File: src/rtl/uart_receiver.sv
// uart_receiver: 8N1-style UART receive stage driven by a shared oversampling tick.
// Synchronizes rx, finds the start bit, samples each data bit mid-bit, checks the stop bit.
// Ports:
//   clk, arst_n  - clock, asynchronous active-low reset
//   rx           - asynchronous serial line (idle high)
//   tick         - one-clk strobe at OVERSAMPLE x baud
//   rx_data      - last correctly framed word
//   rx_valid     - one-cycle pulse when rx_data is updated
//   frame_err    - one-cycle pulse when the stop bit is sampled low
//   busy         - high whenever the receiver is not idle
module uart_receiver #(
  parameter int unsigned DATA_WIDTH = 8,
  parameter int unsigned OVERSAMPLE = 16
) (
  input  logic                  clk,
  input  logic                  arst_n,
  input  logic                  rx,
  input  logic                  tick,
  output logic [DATA_WIDTH-1:0] rx_data,
  output logic                  rx_valid,
  output logic                  frame_err,
  output logic                  busy
);

  localparam int unsigned S_W = $clog2(OVERSAMPLE);
  localparam int unsigned N_W = $clog2(DATA_WIDTH + 1);

  localparam logic [S_W-1:0] S_HALF = S_W'(OVERSAMPLE / 2 - 1);
  localparam logic [S_W-1:0] S_LAST = S_W'(OVERSAMPLE - 1);
  localparam logic [N_W-1:0] N_LAST = N_W'(DATA_WIDTH - 1);

  typedef enum logic [2:0] {
    ST_IDLE  = 3'd0,
    ST_START = 3'd1,
    ST_DATA  = 3'd2,
    ST_STOP  = 3'd3,
    ST_BREAK = 3'd4
  } state_t;

  state_t                state_q, state_d;
  logic [S_W-1:0]        s_cnt_q, s_cnt_d;
  logic [N_W-1:0]        n_cnt_q, n_cnt_d;
  logic [DATA_WIDTH-1:0] sh_q, sh_d;
  logic [DATA_WIDTH-1:0] rx_data_q, rx_data_d;
  logic                  rx_valid_q, rx_valid_d;
  logic                  frame_err_q, frame_err_d;
  logic                  busy_q, busy_d;
  logic                  sync_q;
  logic                  rx_s;

  // Two-flop synchronizer; resets to the idle line level so reset never looks like a start bit.
  always_ff @(posedge clk or negedge arst_n) begin
    if (!arst_n) begin
      sync_q <= 1'b1;
      rx_s   <= 1'b1;
    end else begin
      sync_q <= rx;
      rx_s   <= sync_q;
    end
  end

  // State and datapath registers.
  always_ff @(posedge clk or negedge arst_n) begin
    if (!arst_n) begin
      state_q     <= ST_IDLE;
      s_cnt_q     <= '0;
      n_cnt_q     <= '0;
      sh_q        <= '0;
      rx_data_q   <= '0;
      rx_valid_q  <= 1'b0;
      frame_err_q <= 1'b0;
      busy_q      <= 1'b0;
    end else begin
      state_q     <= state_d;
      s_cnt_q     <= s_cnt_d;
      n_cnt_q     <= n_cnt_d;
      sh_q        <= sh_d;
      rx_data_q   <= rx_data_d;
      rx_valid_q  <= rx_valid_d;
      frame_err_q <= frame_err_d;
      busy_q      <= busy_d;
    end
  end

  // Next-state and datapath logic; everything but the IDLE exit waits for a tick.
  always_comb begin
    state_d     = state_q;
    s_cnt_d     = s_cnt_q;
    n_cnt_d     = n_cnt_q;
    sh_d        = sh_q;
    rx_data_d   = rx_data_q;
    rx_valid_d  = 1'b0;
    frame_err_d = 1'b0;

    case (state_q)
      ST_IDLE: begin
        if (!rx_s) begin
          state_d = ST_START;
          s_cnt_d = '0;
        end
      end

      ST_START: begin
        if (tick) begin
          if (s_cnt_q == S_HALF) begin
            // Line must still be low at mid start bit, otherwise it was a glitch.
            if (!rx_s) begin
              state_d = ST_DATA;
              s_cnt_d = '0;
              n_cnt_d = '0;
            end else begin
              state_d = ST_IDLE;
            end
          end else begin
            s_cnt_d = s_cnt_q + S_W'(1);
          end
        end
      end

      ST_DATA: begin
        if (tick) begin
          if (s_cnt_q == S_LAST) begin
            // LSB first: first bit shifts all the way down to sh[0].
            sh_d    = {rx_s, sh_q[DATA_WIDTH-1:1]};
            s_cnt_d = '0;
            n_cnt_d = n_cnt_q + N_W'(1);
            if (n_cnt_q == N_LAST) begin
              state_d = ST_STOP;
            end
          end else begin
            s_cnt_d = s_cnt_q + S_W'(1);
          end
        end
      end

      ST_STOP: begin
        if (tick) begin
          if (s_cnt_q == S_LAST) begin
            s_cnt_d = '0;
            if (rx_s) begin
              rx_data_d  = sh_q;
              rx_valid_d = 1'b1;
              state_d    = ST_IDLE;
            end else begin
              frame_err_d = 1'b1;
              state_d     = ST_BREAK;
            end
          end else begin
            s_cnt_d = s_cnt_q + S_W'(1);
          end
        end
      end

      ST_BREAK: begin
        // Wait out a held-low line so it cannot retrigger a frame.
        if (tick && rx_s) begin
          state_d = ST_IDLE;
        end
      end

      default: begin
        state_d = ST_IDLE;
      end
    endcase

    busy_d = (state_d != ST_IDLE);
  end

  assign rx_data   = rx_data_q;
  assign rx_valid  = rx_valid_q;
  assign frame_err = frame_err_q;
  assign busy      = busy_q;

endmodule

File: config.mk
export PLATFORM = ihp-sg13g2
export DESIGN_NAME = uart_receiver
export DESIGN_NICKNAME = d
export VERILOG_FILES = /design/src/rtl/uart_receiver.sv
export SDC_FILE = /design/constraint.sdc
export NUM_CORES = 1
export LEC_CHECK = 0
export BUFFER_PORTS_ARGS = -buffer_cell sg13g2_buf_2
export CAP_MARGIN = 15
export CELL_PAD_IN_SITES_DETAIL_PLACEMENT = 1
export CELL_PAD_IN_SITES_GLOBAL_PLACEMENT = 2
export CORE_ASPECT_RATIO = 0.6
export CORE_MARGIN = 25
export CORE_UTILIZATION = 37
export CTS_CLUSTER_DIAMETER = 30
export DETAILED_ROUTE_END_ITERATION = 10
export PLACE_DENSITY_LB_ADDON = 0.25
export SLEW_MARGIN = 30
export SYNTH_ARGS = -nofsm -noshare
export SYNTH_HDL_FRONTEND = slang
export SYNTH_SLANG_ARGS = --single-unit
File: constraint.sdc
create_clock -name clk -period 1.2 [get_ports clk]
set_clock_uncertainty 0.15 [all_clocks]
set_input_delay 0.24 -clock clk [delete_from_list [all_inputs] [get_ports clk]]
set_output_delay 0.24 -clock clk [all_outputs]
set_load 0.02 [all_outputs]
# == After elaboration in Yosys (flattened, before gate mapping) ==
# Cells that the tools add are included.
# word_totals
regBits,32
latchBits,0
mem_bits_rw,0
mem_bits_ro,0
inputBits,4
out_inout_bits,11
word_cells,67
n_memories,0
# classes
add_sub_neg,2
multipliers,0
div,0
n_lt_le_gt_ge,0
n_eq_ne,13
shift,0
mux,32
bitwise_logic,0
reduce_logical,10
# ops
op,n
4-bit two-way mux,10
3-bit two-way mux,10
3-bit case mux with 5 select lines,1
4-bit case mux with 3 select lines,1
"2-bit inequality test, second input constant",5
"4-bit by 1-bit adder with 4-bit output, second input constant",2
"4-bit by 3-bit equality test with 1-bit output, second input constant",2
1-bit two-way mux,8
4-bit case mux with 2 select lines,1
"3-bit by 2-bit equality test with 1-bit output, second input constant",2
3-bit AND reduction,2
6-bit AND reduction,1
3-bit nonzero test,2
"4-bit equality test, second input constant",1
4-bit AND reduction,1
"3-bit by 1-bit equality test with 1-bit output, second input constant",1
"3-bit equality test, second input constant",1
3-bit logical NOT,1
2-bit two-way mux,1
"2-bit by 1-bit inequality test with 1-bit output, second input constant",1
2-bit nonzero test,1
2-bit OR reduction,1
1-bit logical AND,1

# == Longest topological paths before layout ==
# Gate-level depths: netlist (run 1).
# depth
word_depth,6
depth_mapped,6
depth_no_buf,4

# == Least setup slack after synthesis (run 1) ==
# OpenSTA, ideal clock, no wires.
# synth_path
path_type,input to register
startpoint,input tick
endpoint,register rx_data_q[0] (netlist: rx_data[0])
setup_ns,0.122
arrival_time_ns,0.921
path_slack_ns,0.007
stages,5
cell_sequence,and4_2 -> nand4_1 -> nor2_2 -> buf_8 -> mux2_1
# synth_via
elab_chain_cells,1
# synth_lines
element,line_no,source
"start, declared",18,"input logic tick,"
4-bit AND reduction (no line),n/a,
"end signal, assigned",78,rx_data_q <= rx_data_d;
"end, declared",44,"logic [DATA_WIDTH-1:0] rx_data_q, rx_data_d;"
# No other way between the ends.
# A chain may end at the register's enable or synchronous reset.

# == Final worst setup path (run 1) ==
# layout_path
startpoint,register s_cnt_q[2]
endpoint,register rx_data_q[3] (netlist: rx_data[3])
# layout_via
elab_chain_cells,2
# layout_lines
element,line_no,source
"start, declared",41,"logic [S_W-1:0] s_cnt_q, s_cnt_d;"
"start signal, assigned",75,s_cnt_q <= s_cnt_d;
4-bit equality test,138,if (s_cnt_q == S_LAST) begin
4-bit AND reduction (no line),n/a,
# No other way between the ends.

==> results of run 1 <==
==> registers in the layout, indices dropped and copies added (netlist names) <==
signal,count
rx_s,1
sh_q,8
state_q,3
busy,1
frame_err,1
n_cnt_q,4
rx_data,8
sync_q,1
s_cnt_q,4
rx_valid,1
==> layout by cell type, fill, tap and decap left out <==
master | synthesis | layout
buf_4 | 0 | 13
and4_2 | 2 | 2
nor2_1 | 8 | 8
nand2b_1 | 2 | 2
a22oi_1 | 6 | 6
mux2_1 | 18 | 18
dfrbpq_1 | 32 | 31
a21oi_1 | 3 | 3
dfrbpq_2 | 0 | 1
and2_1 | 4 | 4
nor2_2 | 1 | 1
nand4_1 | 6 | 6
nand2_1 | 7 | 7
nor2b_1 | 2 | 2
and3_1 | 1 | 1
nor4_1 | 2 | 2
o21ai_1 | 8 | 8
a21o_1 | 2 | 2
nand3_1 | 5 | 5
and4_1 | 1 | 1
nor2b_2 | 1 | 1
inv_1 | 12 | 12
or2_1 | 2 | 2
buf_8 | 4 | 1
buf_2 | 1 | 20
buf_1 | 1 | 23
nor3_2 | 0 | 1
dlygate4sd3_1 | 0 | 1
nor3_1 | 6 | 5
nand3b_1 | 2 | 2
==> cell type report <==
| cell class | count | share of cell area [%] |
|---|---|---|
| Timing Repair Buffer | 49 | 13.8 |
| Clock buffer | 9 | 4.04 |
| Sequential cell | 32 | 48.6 |
| Multi-Input combinational cell | 89 | 31.6 |
| Inverter | 12 | 2.02 |
==> logic make-up (layout without fill, tap and decap cells) <==
group | after synthesis | after routing
AO/OA/AOI/OAI | 19 | 19
AND/OR/NAND/NOR | 52 | 52
flip-flops | 32 | 32
buffers and inverters | 18 | 70
multiplexers | 18 | 18
==> through the flow <==
stage,instances,cell area (sq um),TNS [ns]
final,191,3230,-0.00682
after global routing,191,3230,-1.46
after CTS,188,3180,-0.0708
after detailed placement,178,3020,-2.73
after global placement,178,3020,-2.00
after floorplan,139,2760,0
==> power breakdown <==
part / switching (mW) / total [mW] / internal (mW)
registers: 0.0650 / 1.67 / 1.60
logic: 0.335 / 0.610 / 0.275
clock network: 0.236 / 0.510 / 0.273
total: 0.636 / 2.79 / 2.15
==> Yosys cell counts (all sizes together) <==
library cell | count | share of area, %
dfrbpq | 32 | 57
mux2 | 18 | 12
inv | 12 | 2.4
nor2 | 9 | 2.5
o21ai | 8 | 2.6
nand2 | 7 | 1.8
a22oi | 6 | 2.4
buf | 6 | 4.0
nand4 | 6 | 2.4
nor3 | 6 | 2.0
nand3 | 5 | 1.6
and2 | 4 | 1.3
a21oi | 3 | 0.99
and4 | 3 | 1.7
nor2b | 3 | 1.1
a21o | 2 | 0.92
nand2b | 2 | 0.66
nand3b | 2 | 0.92
nor4 | 2 | 0.79
or2 | 2 | 0.66
and3 | 1 | 0.46
==> repair_timing <==
action | in CTS | in global routing
gates cloned | 0 | 0
resized for setup | 2 | 4
setup endpoints to repair | 17 | 21
hold buffers | 1 | 0
pin swaps | 3 | 4
setup buffers | 0 | 3
endpoints found under the hold margin | 1 | 0
==> final timing paths <==
kind | to | slack, ns
setup / recovery | rx_data[3]$_DFFE_PN0P_ | -0.003
hold / removal | rx_s$_DFF_PN1_ | 0.05
setup reg to reg | rx_data[3]$_DFFE_PN0P_ | -0.003
hold reg to reg | rx_s$_DFF_PN1_ | 0.05
max in group asynchronous | s_cnt_q[2]$_DFFE_PN0P_ | 0.51
min in group asynchronous | sh_q[7]$_DFFE_PN0P_ | 0.09
==> metal layers <==
layer / vias to the layer above / GRT usage, % / part of all wire [%]
Metal1: 624 / - / -
Metal2: 539 / 8.81 / 51
Metal3: 6 / 7.01 / 49
Metal4: 0 / 0 / 0.24
Metal5: - / 0 / 0
==> reports/results.ini, run 1 <==
[status]
status=complete, but fails checks
violations=setup timing

[yosys]
synth_seq_cells=32
syn-num-nets=143
synth_xor_area_share_pct=0
synth_area_per_cell_sq_um=19.8
yosysWarnings=1
synthSimpleGateAreaFrac_pct=18.0
synthCells=139
synth.area.mux_share_pct=11.9
synth_comb_area_leader=simple AND/OR/NAND/NOR gates
ys_seq_area_share_pct=56.9
synth_compound_area_share_pct=6.90
post_synth_num_cell_types=26
netlist_area_sq_um=2760

[die]
die_width_um=161
start_util_pct=38.7
ios=15
design.die.area_sq_um=18900
rows=17
well_tap_count=0
core_area_sq_um=7130
chipHeight_um=117

[worst_hold_path]
hold_start=sync_q$_DFF_PN1_
hold_path.class=register to register
hold_depth=0

[setup_path]
rr_startpoint=s_cnt_q[2]$_DFFE_PN0P_
worstPathRequired_ns=1.15
cp.depth=5
crit_family=simple AND/OR/NAND/NOR gates
critPathSlowestCell=and4_2
crit_buf_inv=1
cpPeakStageDelay_ns=0.20
cp-startpoint=s_cnt_q[2]$_DFFE_PN0P_
critPathMaxFanout=6
r2r_cells=5
critPathArrivalTime_ns=1.16
crit_type=register to register
end_kind=register
start_kind=register
cp_cell_sequence=and4_2 -> nand4_1 -> nor2_2 -> buf_4 -> mux2_1

[global_route]
grt_max_degree=9
grt_pass1_vias=1329
antenna_found_initial=0
grt_pass1_wl_um=8280
grt-ovfl-total=0
grt_use_total_pct=3.91

[cells_and_area]
drive_gt1_share_pct=20.9
nets=197
register_area_sq_um=1570
fillCellCount=479
area_delta_synth_final_pct=17.2
utilization_pct=45.4
multi_input_area_sq_um=1020
n_antenna_cell=0

[power_and_ir_drop]
p_leak_nw=243
ir_drop_mv=5.10
power.total_mw=2.79
p_per_area_nw_per_um2=863

[sta]
drv_fanout=0
rsz0062_at_grt=true
setup_ws_ns=-0.00259
max_freq_mhz=832
slew_violations=0
fin_crit_sh_pct=100
setup_violations=3
worst_pin_slew_ns=0.229
finalCriticalPeriod_ns=1.20
whs_ns=0.0474
hold_viol=0
slew_headroom_pct=90.9

[clock_tree]
root_buffer=buf_4
cts_tree=done
cts_sinks=32
cts.htree.levels=3
numCtsBuffers=9
clk_path_buf_depth=2
path_clk_slew_ns=0.04
worstSkewPairLatency_ns=0.22

[drt]
via_per_inst=6.12
finalWirelength_um=4960
route.metal3.wl_um=2410
vias=1169
metal2_length_um=2540
wl_metal4_um=12
drc_errors=0
drtIter0Drc=63
detail_route.wl_per_cell_um=26.0
firstDrtPassIters=4
antenna_left=0

[place]
post-place-ws_ns=-0.142
gp_congestion=0.476
hpwl_um=3880
numPortBuffers=14

[job]
maxCapViolCount=0

Note: power is estimated with default switching activity, not from simulation.
==> run 2, diff against run 1 <==
CELL_PAD_IN_SITES_DETAIL_PLACEMENT = not set   (was 1)
CELL_PAD_IN_SITES_GLOBAL_PLACEMENT = not set   (was 2)
CORE_ASPECT_RATIO = not set   (was 0.6)
CORE_UTILIZATION = 52   (was 37)
==> reports/results.ini, run 2 (same netlist as run 1, synthesis figures left out) <==
[die]
well_tap_count=0  ; unchanged
die_width_um=123  ; -24%
design.die.area_sq_um=15100  ; -20%
ios=15  ; unchanged
core_area_sq_um=4900  ; -31%
chipHeight_um=123  ; +5.1%
rows=18  ; +1
start_util_pct=56.3  ; +18 points

[setup_path]
end_kind=register
start_kind=register
r2r_cells=5  ; unchanged
cpPeakStageDelay_ns=0.19  ; about the same
rr_startpoint=s_cnt_q[2]$_DFFE_PN0P_
critPathArrivalTime_ns=1.16  ; about the same
critPathSlowestCell=dfrbpq_2
crit_type=register to register
critPathMaxFanout=7  ; +1
cp_cell_sequence=and4_2 -> buf_2 -> nand4_1 -> buf_4 -> mux2_1
reg2reg_slack_ns=-0.01  ; about the same
worstPathRequired_ns=1.15  ; about the same
worstReg2RegEnd=sh_q[3]$_DFFE_PN0P_

[sta]
tns_ns=-0.00987  ; -0.00305 ns
hold_viol=0  ; unchanged
finalCriticalPeriod_ns=1.21  ; +0.00729 ns
slew_headroom_pct=92.3  ; +1.4 points
drv_fanout=0  ; unchanged
setup_ws_ns=-0.00987  ; -0.00729 ns
max_freq_mhz=827  ; -0.60%
rsz0062_at_grt=true
worst_pin_slew_ns=0.194  ; -0.0352 ns
setup_violations=1  ; -2
slew_violations=0  ; unchanged
fin_crit_sh_pct=101  ; +0.61 points
whs_ns=0.0457  ; -0.00169 ns

[drt]
firstDrtPassIters=4  ; unchanged
via_per_inst=6.21  ; +1.5%
antenna_left=0  ; unchanged
vias=1162  ; -0.60%
detail_route.wl_per_cell_um=24.2  ; -6.8%
drtIter0Drc=74  ; +17%
finalWirelength_um=4530  ; -8.7%
drc_errors=0  ; unchanged

[worst_hold_path]
hold_path.class=register to register
hold_depth=0  ; unchanged
hold_start=sync_q$_DFF_PN1_
min_to=rx_s$_DFF_PN1_

[global_route]
antenna_found_initial=0  ; unchanged
grt-ovfl-total=0  ; unchanged
grt_use_total_pct=4.45  ; +0.53 points
grt_pass1_vias=1263  ; -5.0%
grt_pass1_wl_um=7540  ; -9.0%
grt_max_degree=9  ; unchanged

[place]
placed_area_sq_um=3000  ; -0.96%
post-place-ws_ns=-0.143  ; -0.000848 ns
hpwl_um=3430  ; -12%
gp_congestion=0.460  ; -3.3%
numPortBuffers=14  ; unchanged

[clock_tree]
cts_sinks=32  ; unchanged
numCtsBuffers=9  ; unchanged
clk_path_buf_depth=2  ; unchanged
cts.htree.levels=3  ; unchanged
cts_tree=done
root_buffer=buf_4
path_clk_slew_ns=0.04  ; about the same
worstSkewPairLatency_ns=0.22  ; about the same

[cells_and_area]
nets=193  ; -2.0%
fillCellCount=230  ; -52%
final_common_cell=dfrbpq_1
register_area_sq_um=1570  ; +0.35%
design_area_sq_um=3200  ; -0.90%
area_delta_synth_final_pct=16.2
drive_gt1_share_pct=22.5  ; +1.5 points
multi_input_area_sq_um=1030  ; +1.1%
layout_common_cells=dfrbpq_1, buf_1, buf_2, mux2_1, inv_1
n_antenna_cell=0  ; unchanged
utilization_pct=65.4  ; +20 points

[status]
violations=setup timing
status=complete, but fails checks

[power_and_ir_drop]
ir_drop_mv=8.69  ; +70%
p_leak_nw=127  ; -48%
p_per_area_nw_per_um2=854  ; -0.99%

[job]
maxCapViolCount=0  ; unchanged

-- run 2: worst max path at each step --
stage                                start                     end  slack [ns]  cells past startpoint
floorplan                             tick  rx_data[0]$_DFFE_PN0P_       0.007                      5
global placement                      tick     sh_q[0]$_DFFE_PN0P_       -0.14                      6
finish              s_cnt_q[2]$_DFFE_PN0P_     sh_q[3]$_DFFE_PN0P_       -0.01                      5
CTS                 s_cnt_q[2]$_DFFE_PN0P_     sh_q[3]$_DFFE_PN0P_       -0.02                      5
global route        s_cnt_q[2]$_DFFE_PN0P_     sh_q[3]$_DFFE_PN0P_       -0.07                      5
detailed placement                    tick  n_cnt_q[3]$_DFFE_PN0P_       -0.14                      7
-- run 2: through the flow --
stage	std cells	power, mW
finish	187	2.74
global placement	174	2.18
detailed placement	174	2.20
floorplan	139	2.05
CTS	187	2.72
global route	187	2.87
-- run 2: area by class of cell --
type,count,area share [%]
flip-flops and latches,32,49.2
multi-input cells,89,32.2
repair buffers,45,12.5
clock buffers,9,4.08
inverters,12,2.04
-- run 2: critical path, delay by kind of cell, from the launching register on --
family	cells	cell delay (ns)
simple gates	2	0.37
buf+inv	2	0.24
flops	1	0.19
mux	1	0.14
-- run 2: timing repair --
action                                  CTS  global route
endpoints found under the setup margin   14            24
pin swaps                                 3             3
endpoints found under the hold margin     1             0
gates resized for setup                   2            10
hold buffers                              1             0
setup buffers                             3             0
-- run 2: routing by layer --
layer / track usage (%) / up-vias / wire length, um
Metal5: 0 / - / 0
Metal2: 10.6 / 515 / 2390
Metal1: - / 615 / -
Metal4: 0.268 / 0 / 166
Metal3: 7.35 / 32 / 1970
-- run 2: report_power, final --
part / switching [mW] / internal, mW
clock network: 0.229 / 0.273
logic: 0.314 / 0.238
registers: 0.0689 / 1.61
total: 0.612 / 2.12
==> run 3, diff against run 2 <==
CORE_MARGIN = not set   (was 25)
==> reports/results.ini, run 3 (same netlist as run 1, synthesis figures left out) <==
[status]
status=complete, but fails checks
violations=setup timing

[die]
well_tap_count=0  ; unchanged
ios=15  ; unchanged
design.die.area_sq_um=11600  ; -23%
core_area_sq_um=4930  ; +0.67%
die_width_um=108  ; -12%
start_util_pct=55.9  ; -0.37 points
rows=18  ; unchanged
chipHeight_um=108  ; -12%

[place]
dpl.cell_count=174  ; unchanged
placed_area_sq_um=3000  ; +0.12%
hpwl_um=3250  ; -5.3%
post-place-ws_ns=-0.155  ; -0.0129 ns
numPortBuffers=14  ; unchanged
gp_congestion=0.462  ; +0.39%

[sta]
slew_violations=0  ; unchanged
tns_ns=-0.0191  ; -0.00927 ns
max_freq_mhz=826  ; about the same
rsz0062_at_grt=true
setup_violations=5  ; +4
drv_fanout=0  ; unchanged
setup_ws_ns=-0.0110  ; -0.00108 ns
whs_ns=0.0437  ; -0.00193 ns
worst_pin_slew_ns=0.221  ; +0.0270 ns
hold_viol=0  ; unchanged
fin_crit_sh_pct=101  ; about the same
slew_headroom_pct=91.2  ; -1.1 points
finalCriticalPeriod_ns=1.21  ; +0.00108 ns

[clock_tree]
cts_sinks=32  ; unchanged
cts.htree.levels=3  ; unchanged
numCtsBuffers=9  ; unchanged
worstSkewPairLatency_ns=0.22  ; about the same
root_buffer=buf_4
cts_tree=done
clk_path_buf_depth=2  ; unchanged
path_clk_slew_ns=0.04  ; about the same

[setup_path]
end_kind=register
crit_type=register to register
start_kind=register
critPathArrivalTime_ns=1.16  ; about the same
worstPathRequired_ns=1.15  ; about the same
critPathMaxFanout=5  ; -2

[drt]
wl_metal4_um=214  ; +29%
vias=1191  ; +2.5%
firstDrtPassIters=4  ; unchanged
via_per_inst=6.37  ; +2.5%
finalWirelength_um=4350  ; -4.1%
drc_errors=0  ; unchanged
route.metal3.wl_um=1780  ; -9.9%
drtIter0Drc=86  ; +16%
metal2_length_um=2360  ; -1.5%
detail_route.wl_per_cell_um=23.2  ; -4.1%
antenna_left=0  ; unchanged
dr.max_layer_used=Metal4

[cells_and_area]
final_common_cell=dfrbpq_1
area_delta_synth_final_pct=16.9
n_antenna_cell=0  ; unchanged
drive_gt1_share_pct=23.0  ; +0.53 points
layout_common_cells=dfrbpq_1, buf_2, buf_1, mux2_1, inv_1
utilization_pct=65.3  ; about the same
nets=193  ; unchanged
design_area_sq_um=3220  ; +0.57%
layout.cells.non_filler=187  ; unchanged

[power_and_ir_drop]
p_per_area_nw_per_um2=848  ; -0.76%
ir_drop_mv=8.07  ; -7.1%
power.total_mw=2.73  ; -0.20%
p_leak_nw=126  ; about the same

[global_route]
grt_use_total_pct=5.84  ; +1.4 points
grt_pass1_wl_um=7160  ; -5.1%
grt_pass1_vias=1232  ; -2.5%
grt_max_degree=9  ; unchanged
grt-ovfl-total=0  ; unchanged
antenna_found_initial=0  ; unchanged

[worst_hold_path]
hold_path.class=register to register

[job]
maxCapViolCount=0  ; unchanged

run 3: changes by cell type in the layout (fill, tap and decap cells not counted):
cell / before / now
dfrbpq_1: 28 / 29
dfrbpq_2: 4 / 3
buf_4: 11 / 10
buf_1: 22 / 19
nor3_2: 2 / 1
buf_8: 1 / 3
inv_2: 0 / 1
nor2_1: 7 / 8
inv_1: 12 / 11
nor2_2: 2 / 1
buf_2: 19 / 21
nor3_1: 4 / 5
run 3: layout make-up:
cell class,instances,area [sq um]
Fill cell,239,1710
Multi-Input combinational cell,89,1020
Clock buffer,9,131
Sequential cell,32,1570
Timing Repair Buffer,45,430
Inverter,12,67.1
run 3: final timing paths:
path | start | cells past startpoint | slack (ns) | end
max | s_cnt_q[1]$_DFFE_PN0P_ | 5 | -0.01 | rx_data[2]$_DFFE_PN0P_
min | sync_q$_DFF_PN1_ | 0 | 0.04 | rx_s$_DFF_PN1_
max reg2reg | s_cnt_q[1]$_DFFE_PN0P_ | 5 | -0.01 | rx_data[2]$_DFFE_PN0P_
min reg2reg | sync_q$_DFF_PN1_ | 0 | 0.04 | rx_s$_DFF_PN1_
max in group asynchronous | arst_n | 2 | 0.50 | s_cnt_q[2]$_DFFE_PN0P_
min in group asynchronous | arst_n | 1 | 0.11 | sh_q[5]$_DFFE_PN0P_
run 3: critical path: stages, from the launching register on:
cell and delay, ns:
dfrbpq_2 0.19, and4_2 0.18, nand4_1 0.16, nor2_2 0.14
buf_8 0.11, mux2_1 0.16
run 3: timing repair:
action | 4_1_cts | 5_1_grt
pin swaps | 3 | 8
gates resized for setup | 2 | 10
hold endpoints to repair | 1 | 0
setup buffers | 1 | 2
setup endpoints to repair | 8 | 23
hold buffers | 1 | 0
run 3: report_power, final:
group | switching, mW | internal [mW]
Sequential | 0.0532 | 1.61
Combinational | 0.327 | 0.241
Clock | 0.227 | 0.273
run 3: metal layers:
metal | vias up | GRT usage (%)
Metal5 | - | 0
Metal4 | 0 | 0.127
Metal3 | 40 | 8.79
Metal2 | 536 | 15.2
Metal1 | 615 | -
